### src/rtl/cla_seq_pkg.sv
// Shared types and constants for the nibble-serial CLA adder.
package cla_seq_pkg;

  localparam int unsigned NIBBLE_W = 4;

  typedef enum logic [1:0] {
    IDLE,
    RUN,
    DONE
  } state_t;

endpackage

### src/rtl/cla_seq_adder_cla4.sv
// 4-bit carry look-ahead adder; all carries derived directly from generate/propagate terms.
module cla_seq_adder_cla4 (
  input  logic [3:0] A,
  input  logic [3:0] B,
  input  logic       cin,
  output logic [3:0] S,
  output logic       cout
);

  logic [3:0] g;
  logic [3:0] p;
  logic [4:0] c;

  assign g = A & B;
  assign p = A ^ B;

  assign c[0] = cin;
  assign c[1] = g[0] | (p[0] & cin);
  assign c[2] = g[1] | (p[1] & g[0]) | (p[1] & p[0] & cin);
  assign c[3] = g[2] | (p[2] & g[1]) | (p[2] & p[1] & g[0])
              | (p[2] & p[1] & p[0] & cin);
  assign c[4] = g[3] | (p[3] & g[2]) | (p[3] & p[2] & g[1])
              | (p[3] & p[2] & p[1] & g[0]) | (p[3] & p[2] & p[1] & p[0] & cin);

  assign S    = p ^ c[3:0];
  assign cout = c[4];

endmodule

### src/rtl/cla_seq_adder.sv
// Multi-cycle WIDTH-bit adder reusing one 4-bit CLA, one nibble per cycle, valid/ready on both sides.
// Define CLA_SEQ_SUB_EN to add the op_sub port (a - b via inverted b and carry-in of 1).
module cla_seq_adder
  import cla_seq_pkg::*;
#(
  parameter int WIDTH = 16
) (
  input  logic             clk,
  input  logic             rst,
  input  logic             in_valid,
  output logic             in_ready,
  input  logic [WIDTH-1:0] a,
  input  logic [WIDTH-1:0] b,
  input  logic             cin,
`ifdef CLA_SEQ_SUB_EN
  input  logic             op_sub,
`endif
  output logic             out_valid,
  input  logic             out_ready,
  output logic [WIDTH-1:0] sum,
  output logic             cout
);

  localparam int NIB   = WIDTH / NIBBLE_W;
  localparam int IDX_W = (NIB > 1) ? $clog2(NIB) : 1;

  state_t state, state_next;

  logic [NIB-1:0][NIBBLE_W-1:0] a_r;
  logic [NIB-1:0][NIBBLE_W-1:0] b_r;
  logic [NIB-1:0][NIBBLE_W-1:0] sum_r;
  logic                         carry_r;
  logic                         cout_r;
  logic [IDX_W-1:0]             idx;
  logic                         last;

  logic [WIDTH-1:0]    b_eff;
  logic                cin_eff;
  logic [NIBBLE_W-1:0] cla_s;
  logic                cla_co;

`ifdef CLA_SEQ_SUB_EN
  assign b_eff   = op_sub ? ~b : b;
  assign cin_eff = op_sub | cin;
`else
  assign b_eff   = b;
  assign cin_eff = cin;
`endif

  assign last = (idx == IDX_W'(NIB - 1));

  cla_seq_adder_cla4 u_cla (
    .A    (a_r[idx]),
    .B    (b_r[idx]),
    .cin  (carry_r),
    .S    (cla_s),
    .cout (cla_co)
  );

  always_ff @(posedge clk or posedge rst) begin
    if (rst) state <= IDLE;
    else     state <= state_next;
  end

  always_comb begin
    state_next = state;
    in_ready   = 1'b0;
    out_valid  = 1'b0;
    case (state)
      IDLE: begin
        in_ready = 1'b1;
        if (in_valid) state_next = RUN;
      end
      RUN: begin
        if (last) state_next = DONE;
      end
      DONE: begin
        out_valid = 1'b1;
        if (out_ready) state_next = IDLE;
      end
      default: state_next = IDLE;
    endcase
  end

  // Carry chains nibble-to-nibble through carry_r; cout_r only updates on the final nibble.
  always_ff @(posedge clk or posedge rst) begin
    if (rst) begin
      a_r     <= '0;
      b_r     <= '0;
      sum_r   <= '0;
      carry_r <= 1'b0;
      cout_r  <= 1'b0;
      idx     <= '0;
    end else begin
      case (state)
        IDLE: begin
          if (in_valid) begin
            a_r     <= a;
            b_r     <= b_eff;
            carry_r <= cin_eff;
            idx     <= '0;
          end
        end
        RUN: begin
          sum_r[idx] <= cla_s;
          carry_r    <= cla_co;
          if (last) begin
            cout_r <= cla_co;
            idx    <= '0;
          end else begin
            idx <= idx + IDX_W'(1);
          end
        end
        default: ;
      endcase
    end
  end

  assign sum  = sum_r;
  assign cout = cout_r;

endmodule
### config.mk
export PLATFORM = ihp-sg13g2
export DESIGN_NAME = cla_seq_adder
export DESIGN_NICKNAME = d
export VERILOG_FILES = /design/src/rtl/cla_seq_pkg.sv /design/src/rtl/cla_seq_adder_cla4.sv /design/src/rtl/cla_seq_adder.sv
export SDC_FILE = /design/constraint.sdc
export NUM_CORES = 1
export LEC_CHECK = 0
export ABC_CLOCK_PERIOD_IN_PS = 1700
export BUFFER_PORTS_ARGS = -buffer_cell sg13g2_buf_2
export CORE_UTILIZATION = 35
export DETAILED_ROUTE_END_ITERATION = 12
export REMOVE_ABC_BUFFERS = 1
export SETUP_SLACK_MARGIN = 0.5
export SKIP_CTS_REPAIR_TIMING = 1
export SLEW_MARGIN = 20
export SYNTH_ARGS = -nofsm -noshare
export SYNTH_HDL_FRONTEND = slang
export SYNTH_SLANG_ARGS = --single-unit
### constraint.sdc
create_clock -name clk -period 1.7 [get_ports clk]
set_input_delay 0.085 -clock clk [delete_from_list [all_inputs] [get_ports clk]]
set_output_delay 0.085 -clock clk [all_outputs]
set_load 0.1 [all_outputs]
# Word level (Yosys, flattened, before mapping)
# Cells that the tools add are included.
op_classes:
  n_bitwise: 29
  div: 0
  n_lt_le_gt_ge: 2
  shifts: 0
  muxes: 18
  mul: 0
  eq_ne: 6
  reduce_logical: 7
  addsub: 1
op_table:
  columns: ["op", "count"]
  rows:
  - ["bitwise AND 1 bit", 16]
  - ["binary-select mux 4 bit (select 2 bit)", 2]
  - ["bitwise mux 16 bit", 1]
  - ["2-to-1 mux 4 bit", 3]
  - ["2-to-1 mux 2 bit", 5]
  - ["OR 1 bit", 10]
  - ["demux 4 bit (select 2 bit)", 1]
  - ["XOR 4 bit", 2]
  - ["!= test 2 bit, second input constant", 3]
  - ["one-hot mux 2 bit (3 select lines)", 1]
  - ["AND reduction 2 bit", 3]
  - ["bitwise AND 4 bit", 1]
  - ["equality test 2 bit, second input constant", 2]
  - ["one-hot mux 2 bit (2 select lines)", 1]
  - ["< comparator 2 x 3 -> 1 bit, second input constant", 1]
  - ["2-to-1 mux 1 bit", 3]
  - ["AND reduction 3 bit", 1]
  - ["adder 2 x 1 -> 2 bit, second input constant", 1]
  - ["equality test 2 x 1 -> 1 bit, second input constant", 1]
  - [">= comparator 2 x 1 -> 1 bit, second input constant", 1]
  - ["logical NOT 2 bit", 1]
  - ["one-hot mux 1 bit (2 select lines)", 1]
  - ["nonzero test 2 bit", 1]
  - ["logical AND 1 bit", 1]
word_totals:
  register_bits: 54
  latch_bits: 0
  mem_bits_ro: 0
  in_bits: 37
  ramBits: 0
  out_inout_bits: 19
  memories: 0
  word_cells: 79

# Logic depth before layout (Yosys ltp)
# Gate-level depths: netlist of the first run.
depth:
  word_depth: 9
  ltp_mapped: 8
  depth_no_buf: 5

# Modules after synthesis
# Synthesis of the first run repeated with hierarchy kept, for this count alone.
unflattened:
  cells_unflattened: 165
  area_unflattened_um2: 4441.6
modules_own_cells:
  columns: ["module", "n_inst", "cells_each", "area_per_inst_um2", "seq_area_each_um2"]
  rows:
  - ["cla_seq_adder", 1, 143, 4202.2, 2645.4]
  - ["cla_seq_adder_cla4", 1, 22, 239.5, 0.0]

# Worst setup path after synthesis of the first run
# Ideal clock, no wire load.
synth_path:
  kind: "register to register"
  from: "reg state[0]"
  to: "reg a_r[12] (netlist bit)"
  path_slack_ns: 0.007
  n_path_buf: 1
  arrival_ns: 1.575
  stages_incl_launch_ff: 5
  setup_time_ns: 0.118
  period_less_slack_ns: 1.693
  required_time_ns: 1.582
  path_cell_list: "dfrbpq_1 -> nor2_1 -> nand2_1 -> buf_1 -> mux2_1"
synth_between:
  elab_chain_len: 2
synth_rtl:
  columns: ["element", "line", "rtl"]
  rows:
  - ["from (decl)", "cla_seq_adder.sv:27", "state_t state, state_next;"]
  - ["from (signal assigned)", "cla_seq_adder.sv:62", "else state <= state_next;"]
  - ["logical NOT 2 bit", "cla_seq_adder.sv:95", "case (state)"]
  - ["AND reduction 2 bit (no source line)", null, null]
  - ["to (signal assigned)", "cla_seq_adder.sv:88", "a_r <= '0;"]
  - ["to (signal assigned)", "cla_seq_adder.sv:98", "a_r <= a;"]
  - ["to (decl)", "cla_seq_adder.sv:29", "logic [NIB-1:0][NIBBLE_W-1:0] a_r;"]
# No other way between the ends.
# A chain may end at the register's enable or synchronous reset.

# Worst setup path in the final report of the first run
layout_path:
  from: "reg idx[0]"
  to: "reg sum_r, in the netlist sum[10]"
layout_between:
  elab_chain_len: 8
  elab_cells_between_ends: 18
  cone_classes: "order compare: 2; mux: 7; bitwise: 8; reduce/logical: 1"
layout_rtl:
  columns: ["element", "line", "rtl"]
  rows:
  - ["from (decl)", "cla_seq_adder.sv:34", "logic [IDX_W-1:0] idx;"]
  - ["from (signal assigned)", "cla_seq_adder.sv:111", "idx <= idx + IDX_W'(1);"]
  - ["binary-select mux 4 bit (select 2 bit) (on tied branches)", "cla_seq_adder.sv:53, cla_seq_adder.sv:54", null]
  - ["2-to-1 mux 4 bit (on tied branches)", "cla_seq_adder.sv:53, cla_seq_adder.sv:54", null]
  - ["XOR 4 bit / bitwise AND 4 bit (equally long branches)", "cla_seq_adder_cla4.sv:15, cla_seq_adder_cla4.sv:14", null]
  - ["bitwise AND 1 bit", "cla_seq_adder_cla4.sv:19", "assign c[2] = g[1] | (p[1] & g[0]) | (p[1] & p[0] & cin);"]
  - ["OR 1 bit / bitwise AND 1 bit (equally long branches)", "cla_seq_adder_cla4.sv:19", null]
  - ["OR 1 bit", "cla_seq_adder_cla4.sv:19", null]
  - ["XOR 4 bit", "cla_seq_adder_cla4.sv:25", "assign S = p ^ c[3:0];"]
  - ["bitwise mux 16 bit *", "cla_seq_adder.sv:105", "sum_r[idx] <= cla_s;"]
  - ["to (signal, indexed assignment)", "cla_seq_adder.sv:105", null]
  - ["to (decl)", "cla_seq_adder.sv:31", "logic [NIB-1:0][NIBBLE_W-1:0] sum_r;"]
# Every way passes the cells marked *; elsewhere a longest branch is shown, timed or not. The select of a mux whose other input is x is not followed.

==> impl_metrics.json, run 1 <==
{
  "rr_worst_depth": 6,
  "fin_skew_ns": 0.00922,
  "place_worst_setup_slack_ns": 0.0942,
  "timing.critical_path.fanout_max": 5,
  "drv_fanout": 0,
  "crit_type": "register to register",
  "layout_commonest_cell": "buf_2",
  "grt_overflow": 0,
  "metal2_routed_wirelength_after_detailed_routing_um": 4000,
  "clock_tree.htree_level_count": 3,
  "routed-wl-metal4_um": 58,
  "timing.hold.worst.start": "b[4]",
  "numCtsBuffers": 9,
  "drt.antenna.violating_nets": 0,
  "hold_path.class": "primary input to register",
  "critical_path.startpoint_type": "register",
  "buffer_ports.inserted": 55,
  "cts_tree": "done",
  "grt_first_pass_wirelength_um": 11400,
  "cp.arrival_ns": 1.45,
  "area_inside_the_core_boundary_sq_um": 13000,
  "grt_pass1_vias": 1752,
  "postSynthRegisterBits": 54,
  "r2r_end": "sum[10]$_DFFE_PP0P_",
  "initial_cell_density_of_the_core_pct": 35.7,
  "unrepaired_setup_endpoints_after_global_routing": "yes",
  "antenna-diode-count": 0,
  "slew_worst_pin_ns": 0.391,
  "route.top_layer_used": "Metal4",
  "insertion_delay_ns": 0.24,
  "viasPerCell": 6.01,
  "synth_warnings": 1,
  "route.final.wire_length_um": 7800,
  "antenna_found_initial": 0,
  "regToRegSetupSlack_ns": 0.37,
  "mean_area_per_synthesized_cell_sq_um": 24.5,
  "drv_cap": 0,
  "post-dp-hpwl_um": 6070,
  "critical_path.endpoint_type": "register",
  "clock_path_buffers": 2,
  "mappedNetlistArea_sq_um": 4620,
  "yosysSeqAreaShare_pct": 57.2,
  "synth_cells": 189,
  "final_hold_viol_count": 0,
  "floorplan.tapcells": 0,
  "post_route_cells_drive_above_1_share_pct": 26.9,
  "grt_util_all_layers_pct": 4.71,
  "die_height_um": 150,
  "dr.pass1.iters": 4,
  "drcViolationCount": 0,
  "synth_flop_cell": "dfrbpq_1",
  "setup_viol": 0,
  "nets": 316,
  "die-area_sq_um": 22500,
  "clock_sinks": 54,
  "routedWlPerCell_um": 28.0,
  "die_width_um": 150,
  "fmax_mhz": 755,
  "yosys.cell_types.count": 27,
  "slew_headroom_pct": 84.4,
  "fin_crit_sh_pct": 77.9,
  "timing.final.max_slew_violations": 0,
  "highest_count_cells_in_the_layout_ignoring_fill_and_taps": "buf_2 (60), dfrbpq_1 (53), mux2_1 (44), buf_1 (28), o21ai_1 (12)",
  "detailroute.via_count": 1677,
  "drt-initial-drc-count": 90,
  "io-pin-count": 56,
  "finalWeightedCongestion": 0.496,
  "hold-path-endpoint": "b_r[4]$_DFFE_PP0P_",
  "status": "complete, no violations",
  "worst_setup_hold_path_clk_slew_ns": 0.05,
  "routed_length_on_metal3_um": 3750,
  "clock-root-buffer": "buf_4",
  "fillCellCount": 785,
  "required_ns": 1.82,
  "timing.final.crit_period_ns": 1.33,
  "core.rowCount": 30,
  "area.growth.synth_to_final_pct": 16.3,
  "rr_startpoint": "idx[0]$_DFFE_PP0P_",
  "largest_net_degree_at_the_start_of_global_routing": 9,
  "min_delay_path_depth": 2,
  "finalWorstSetupSlack_ns": 0.375
}
==> metal layers <==
layer	GRT usage, %	up-vias
Metal1	-	908
Metal5	0	-
Metal2	10.9	751
Metal4	0	0
Metal3	8.21	18
==> cell type report <==
class	instances	area (sq um)	share of cell area, %
sequential	54	2650	49.2
clock inverter	2	10.9	0.202
multi-input combinational	119	1790	33.2
timing repair buffer	89	771	14.3
clock buffer	9	131	2.43
inverter	6	32.7	0.607
==> synth_stat cells (2+ instances only) <==
cell	count	area, sq um
buf_1	3	21.8
xnor2_1	6	87.1
buf_2	2	18.1
nand2_1	10	72.6
a22oi_1	4	43.4
nand3_1	5	45.4
nand2b_1	5	45.4
nor2_1	6	43.5
xor2_1	2	29.0
or3_1	3	38.1
mux4_1	8	305
nand4_1	3	32.7
mux2_1	44	798
buf_8	3	70.8
inv_1	6	32.7
dfrbpq_1	54	2650
o21ai_1	12	109
nand3b_1	4	50.8
==> registers in the layout, summed over array words and instances (netlist names) <==
name / flops
a_r: 16
b_r: 16
carry_r: 1
cout: 1
idx: 2
state: 2
sum: 16
==> cell families after synthesis <==
family	after synthesis	share of synthesized area (%)
DFF	54	57.2
AOI/OAI and AO/OA	19	4.08
xor gates and xnor gates	8	2.51
and+or+nand+nor	40	7.93
buffers and inverters	16	4.40
muxes	52	23.9
==> metrics by stage <==
step | cell area (sq um) | utilization, % | std cells | hold slack (ns) | setup TNS, ns
2_1_floorplan | 4450 | - | 179 | 0.213 | -20.30
3_3_place_gp | 5100 | 39.4 | 255 | 0.279 | 0
3_5_place_dp | 5100 | 39.4 | 255 | 0.278 | 0
4_1_cts | 5250 | 40.5 | 266 | 0.0183 | 0
5_1_grt | 5380 | 41.5 | 279 | 0.000726 | 0
6_report | 5380 | 41.5 | 279 | 0.0294 | 0
==> how the worst max path moves through the flow <==
| stage | cells after the start | from | slack (ns) | to |
|---|---|---|---|---|
| finish | 6 | idx[0]$_DFFE_PP0P_ | 0.37 | sum[10]$_DFFE_PP0P_ |
| global route | 6 | idx[0]$_DFFE_PP0P_ | 0.33 | sum[10]$_DFFE_PP0P_ |
| CTS | 6 | idx[0]$_DFFE_PP0P_ | 0.08 | sum[15]$_DFFE_PP0P_ |
| detailed placement | 6 | idx[0]$_DFFE_PP0P_ | 0.09 | sum[15]$_DFFE_PP0P_ |
| global placement | 6 | idx[0]$_DFFE_PP0P_ | 0.17 | sum[3]$_DFFE_PP0P_ |
| floorplan | 3 | state[0]$_DFFE_PP0P_ | -0.62 | a_r[0]$_DFFE_PP0P_ |
==> critical path, stage by stage (launching register included) <==
cell and delay [ns]:
dfrbpq_2 0.27, mux4_1 0.33, o21ai_1 0.17, a22oi_1 0.12, xnor2_1 0.11, buf_2 0.10, mux2_1 0.11
Power of run 1 is left out: the tool's default activity adds up to more than one toggle a clock period on the data nets, which glitch-free logic cannot reach.
==> run 2: changes to the inputs <==
- ABC_CLOCK_PERIOD_IN_PS: 1700 -> 1100
- clock period: 1.7 -> 1.1 ns (I/O delays scaled with it)
==> impl_metrics.json, run 2 (synthesized netlist as in run 1, its figures left out) <==
{
  "clock_tree.htree_level_count": 3,
  "timing.critical_path.depth": 6,
  "drt.antenna.violating_nets": 0,
  "fin_tns_setup_ns": -2.59,
  "drv_fanout": 0,
  "register_area_sq_um": 2680,
  "drt-initial-drc-count": 59,
  "critical_path.endpoint_type": "register",
  "place_worst_setup_slack_ns": -0.184,
  "viasPerCell": 5.50,
  "worst_setup_hold_path_clk_slew_ns": 0.05,
  "final_hold_viol_count": 0,
  "fin_hold_ws_ns": 0.161,
  "antenna-diode-count": 0,
  "setup_viol": 18,
  "grt_first_pass_wirelength_um": 12200,
  "routedWlPerCell_um": 25.1,
  "post_route_cells_drive_above_1_share_pct": 32.0,
  "post-dp-hpwl_um": 6310,
  "critPathBufInv": 1,
  "routed_length_on_metal3_um": 3870,
  "slew_worst_pin_ns": 0.210,
  "critical_path.top_delay_family": "multiplexers",
  "ir_worst_vdd_mv": 24.4,
  "floorplan.tapcells": 0,
  "initial_cell_density_of_the_core_pct": 35.7,
  "insertion_delay_ns": 0.24,
  "fin_crit_sh_pct": 117,
  "core.rowCount": 30,
  "nets": 384,
  "pwr_density_cell_nw_per_um2": 1640,
  "grt_pass1_vias": 1914,
  "timing.final.crit_period_ns": 1.29,
  "largest_net_degree_at_the_start_of_global_routing": 9,
  "routed-wl-metal4_um": 96,
  "buffer_ports.inserted": 55,
  "clock_path_buffers": 2,
  "route.final.wire_length_um": 8710,
  "cp.arrival_ns": 1.41,
  "cts_tree": "done",
  "grt_overflow": 0,
  "timing.critical_path.fanout_max": 8,
  "numCtsBuffers": 9,
  "drv_cap": 0,
  "timing.final.max_slew_violations": 0,
  "slew_headroom_pct": 91.6,
  "number_of_placed_cells_counting_well_taps": 284,
  "cp_slowest_cell": "mux4_1",
  "violations_in_the_final_reports": "setup timing",
  "fillCellCount": 631,
  "placed_cell_area_sq_um": 5430,
  "slowest_delay_ns": 0.31,
  "die-area_sq_um": 22500,
  "area.growth.synth_to_final_pct": 55.0,
  "die_height_um": 150,
  "required_ns": 1.22,
  "status": "complete, but fails checks",
  "clock_sinks": 54,
  "drcViolationCount": 0,
  "unrepaired_setup_endpoints_after_global_routing": "yes",
  "area_inside_the_core_boundary_sq_um": 13000,
  "stdcell_count": 347,
  "die_width_um": 150,
  "finalWeightedCongestion": 0.495,
  "highest_count_cells_in_the_layout_ignoring_fill_and_taps": "mux2_1 (44), buf_2 (44), buf_1 (44), dfrbpq_1 (37), dlygate4sd3_1 (34)",
  "clock-root-buffer": "buf_4",
  "antenna_found_initial": 0,
  "io-pin-count": 56,
  "metal2_routed_wirelength_after_detailed_routing_um": 4730,
  "detailroute.via_count": 1910,
  "static-leakage-power_nw": 446,
  "grt_util_all_layers_pct": 4.98,
  "final_design_area_no_fill_sq_um": 7170,
  "crit_type": "register to register",
  "min_delay_path_depth": 5,
  "hold_path.class": "primary input to register",
  "crit_chain": "buf_2 > mux4_1 > xor2_1 > nand2_1 > or3_1 > nand4_1",
  "fmax_mhz": 776,
  "rr_worst_depth": 6,
  "finalWorstSetupSlack_ns": -0.189,
  "fin_skew_ns": 0.00787,
  "critical_path.startpoint_type": "register",
  "multi_input_comb_area_sq_um": 1790,
  "dr.pass1.iters": 4
}
[run 2: path summary, 6_finish.rpt]
path | start | end | slack [ns]
worst min register to register | a_r[3]$_DFFE_PP0P_ | a_r[3]$_DFFE_PP0P_ | 0.32
worst max register to register | idx[0]$_DFFE_PP0P_ | sum[3]$_DFFE_PP0P_ | -0.19
min in group asynchronous | rst | sum[11]$_DFFE_PP0P_ | 0.17
worst min-delay path | in_valid | idx[0]$_DFFE_PP0P_ | 0.16
max in group asynchronous | rst | a_r[7]$_DFFE_PP0P_ | 0.63
worst max-delay path | idx[0]$_DFFE_PP0P_ | sum[3]$_DFFE_PP0P_ | -0.19
[run 2: cell type report]
class                           instances  area share [%]
Clock inverter                          2           0.152
Clock buffer                            9            1.82
Multi-Input combinational cell        119            25.0
Timing Repair Buffer                  157            35.2
Sequential cell                        54            37.3
Inverter                                6           0.481
[run 2: through the flow]
stage | util [%] | total power [mW]
4_1_cts | 43.0 | 10.1
2_1_floorplan | - | 8.04
6_report | 55.3 | 11.7
5_1_grt | 55.3 | 12.4
3_5_place_dp | 41.9 | 9.43
3_3_place_gp | 41.9 | 9.34
[run 2: power by group]
part | switching (mW) | internal, mW
clock | 0.405 | 0.307
combinational | 2.92 | 3.50
sequential | 0.496 | 4.12
total | 3.82 | 7.92
[run 2: per-layer routing]
layer   GRT usage (%)  share of wire [%]  up-vias
Metal5              0               0.14        -
Metal4              0                1.1        3
Metal3           8.71                 44       17
Metal2           11.5                 54      845
Metal1              -                  -     1045
[run 2: worst min-delay path: cells and delay by family]
kind,cells,cell delay (ns)
buffers and inverters,2,0.17
AOI/OAI and AO/OA,2,0.11
and+or+nand+nor,1,0.04
(Power assumes the default switching activity.)
==> run 3: changes to the inputs <==
--- a/config.mk
+++ b/config.mk
@@ -10,4 +10,5 @@
 export CORE_UTILIZATION = 35
 export DETAILED_ROUTE_END_ITERATION = 12
+export HOLD_SLACK_MARGIN = 0.1
 export REMOVE_ABC_BUFFERS = 1
 export SETUP_SLACK_MARGIN = 0.5
==> constraint.sdc (replaced) <==
create_clock -name clk -period 1.1 [get_ports clk]
set_input_delay 0.22 -clock clk [delete_from_list [all_inputs] [get_ports clk]]
set_output_delay 0.22 -clock clk [all_outputs]
set_load 0.1 [all_outputs]
==> impl_metrics.json, run 3 (synthesized netlist as in run 1, its figures left out) <==
{
  "status": "complete, but fails checks",
  "violations_in_the_final_reports": "setup timing",
  "insertion_delay_ns": 0.24,
  "grt_pass1_vias": 1968,
  "drt.antenna.violating_nets": 0,
  "floorplan.tapcells": 0,
  "drcViolationCount": 0,
  "initial_cell_density_of_the_core_pct": 35.7,
  "timing.critical_path.fanout_max": 4,
  "post_route_cells_drive_above_1_share_pct": 36.4,
  "hold_path.class": "primary input to register",
  "grt_util_all_layers_pct": 5.03,
  "worst_setup_hold_path_clk_slew_ns": 0.05,
  "timing.final.crit_period_ns": 1.29,
  "routedWlPerCell_um": 27.1,
  "timing.hold.worst.start": "a[9]",
  "clock_path_buffers": 2,
  "clock-root-buffer": "buf_4",
  "final_design_area_no_fill_sq_um": 6610,
  "grtUsagemetal2_pct": 11.3,
  "placed_cell_area_sq_um": 5450,
  "stdcell_count": 321,
  "register_area_sq_um": 2680,
  "buffer_ports.inserted": 55,
  "area.growth.synth_to_final_pct": 42.9,
  "die_width_um": 150,
  "grt_busiest_layer": "Metal2",
  "startpoint": "idx[0]$_DFFE_PP0P_",
  "cts_tree": "done",
  "grt_first_pass_wirelength_um": 12200,
  "min_delay_path_depth": 2,
  "largest_net_degree_at_the_start_of_global_routing": 9,
  "grt_util_metal3_pct": 8.98,
  "nets": 358,
  "route.final.wire_length_um": 8710,
  "drt-initial-drc-count": 85,
  "fillCellCount": 709,
  "grt_util_metal4_pct": 0,
  "finalWorstSetupSlack_ns": -0.189,
  "slew_headroom_pct": 91.5,
  "area_inside_the_core_boundary_sq_um": 13000,
  "hold-path-endpoint": "a_r[9]$_DFFE_PP0P_",
  "regToRegSetupSlack_ns": -0.19,
  "final_hold_viol_count": 0,
  "cp.arrival_ns": 1.41,
  "multi_input_comb_area_sq_um": 1790,
  "antenna_found_initial": 0,
  "highest_count_cells_in_the_layout_ignoring_fill_and_taps": "buf_2 (49), buf_1 (49), mux2_1 (44), dfrbpq_1 (33), dfrbpq_2 (21)",
  "detailroute.via_count": 1795,
  "fin_crit_sh_pct": 117,
  "die_height_um": 150,
  "unrepaired_setup_endpoints_after_global_routing": "yes",
  "setup_viol": 18,
  "fmax_mhz": 776,
  "clock_sinks": 54,
  "number_of_placed_cells_counting_well_taps": 286,
  "core.rowCount": 30,
  "critical_path.endpoint_type": "register",
  "dr.pass1.iters": 4,
  "required_ns": 1.22,
  "timing.final.max_slew_violations": 0,
  "rr_startpoint": "idx[0]$_DFFE_PP0P_",
  "crit_type": "register to register",
  "rr_worst_depth": 7,
  "drv_cap": 0,
  "antenna-diode-count": 0,
  "post-route-util_pct": 51.0,
  "grt_overflow": 0,
  "slew_worst_pin_ns": 0.213,
  "critical_path.startpoint_type": "register",
  "drv_fanout": 0,
  "fin_skew_ns": 0.00547,
  "die-area_sq_um": 22500,
  "clock_tree.htree_level_count": 3,
  "finalWeightedCongestion": 0.500,
  "r2r_end": "sum[2]$_DFFE_PP0P_",
  "viasPerCell": 5.59,
  "post-dp-hpwl_um": 6380,
  "io-pin-count": 56,
  "numCtsBuffers": 9
}
==> run 3: worst max-delay path by stage <==
stage                                      to  cells after the start  slack [ns]
after floorplan            a_r[0]$_DFFE_PP0P_                      3       -1.22
after global placement     sum[2]$_DFFE_PP0P_                      6       -0.16
after detailed placement  sum[14]$_DFFE_PP0P_                      6       -0.20
after CTS                 sum[14]$_DFFE_PP0P_                      6       -0.22
after global routing       sum[2]$_DFFE_PP0P_                      7       -0.25
final                      sum[2]$_DFFE_PP0P_                      7       -0.19
==> run 3: cell type report <==
type / count / area share, %
Multi-Input combinational cell: 119 / 27.1
Inverter: 6 / 0.494
Clock inverter: 2 / 0.165
Clock buffer: 9 / 1.98
Sequential cell: 54 / 40.6
Timing Repair Buffer: 131 / 29.7
==> run 3: layer usage <==
metal | routed length, um | part of all wire (%)
Metal4 | 35 | 0.40
Metal5 | 0 | 0
Metal3 | 3990 | 46
Metal2 | 4680 | 54
==> run 3: metrics by stage <==
stage | setup TNS [ns] | setup WS (ns) | hold slack [ns]
finish | -2.39 | -0.189 | 0.168
CTS | -3.06 | -0.221 | 0.150
detailed placement | -2.71 | -0.200 | 0.310
global route | -3.74 | -0.253 | 0.135
floorplan | -60.01 | -1.22 | 0.299
global placement | -2.14 | -0.163 | 0.299
==> run 3: worst max-delay path, cell delays in order, from the launching register on <==
cell,delay [ns]
dfrbpq_2,0.20
buf_8,0.08
mux4_1,0.26
o21ai_1,0.17
a22oi_1,0.12
xnor2_1,0.12
buf_2,0.10
mux2_1,0.13
Power of run 3 is left out for the same reason.
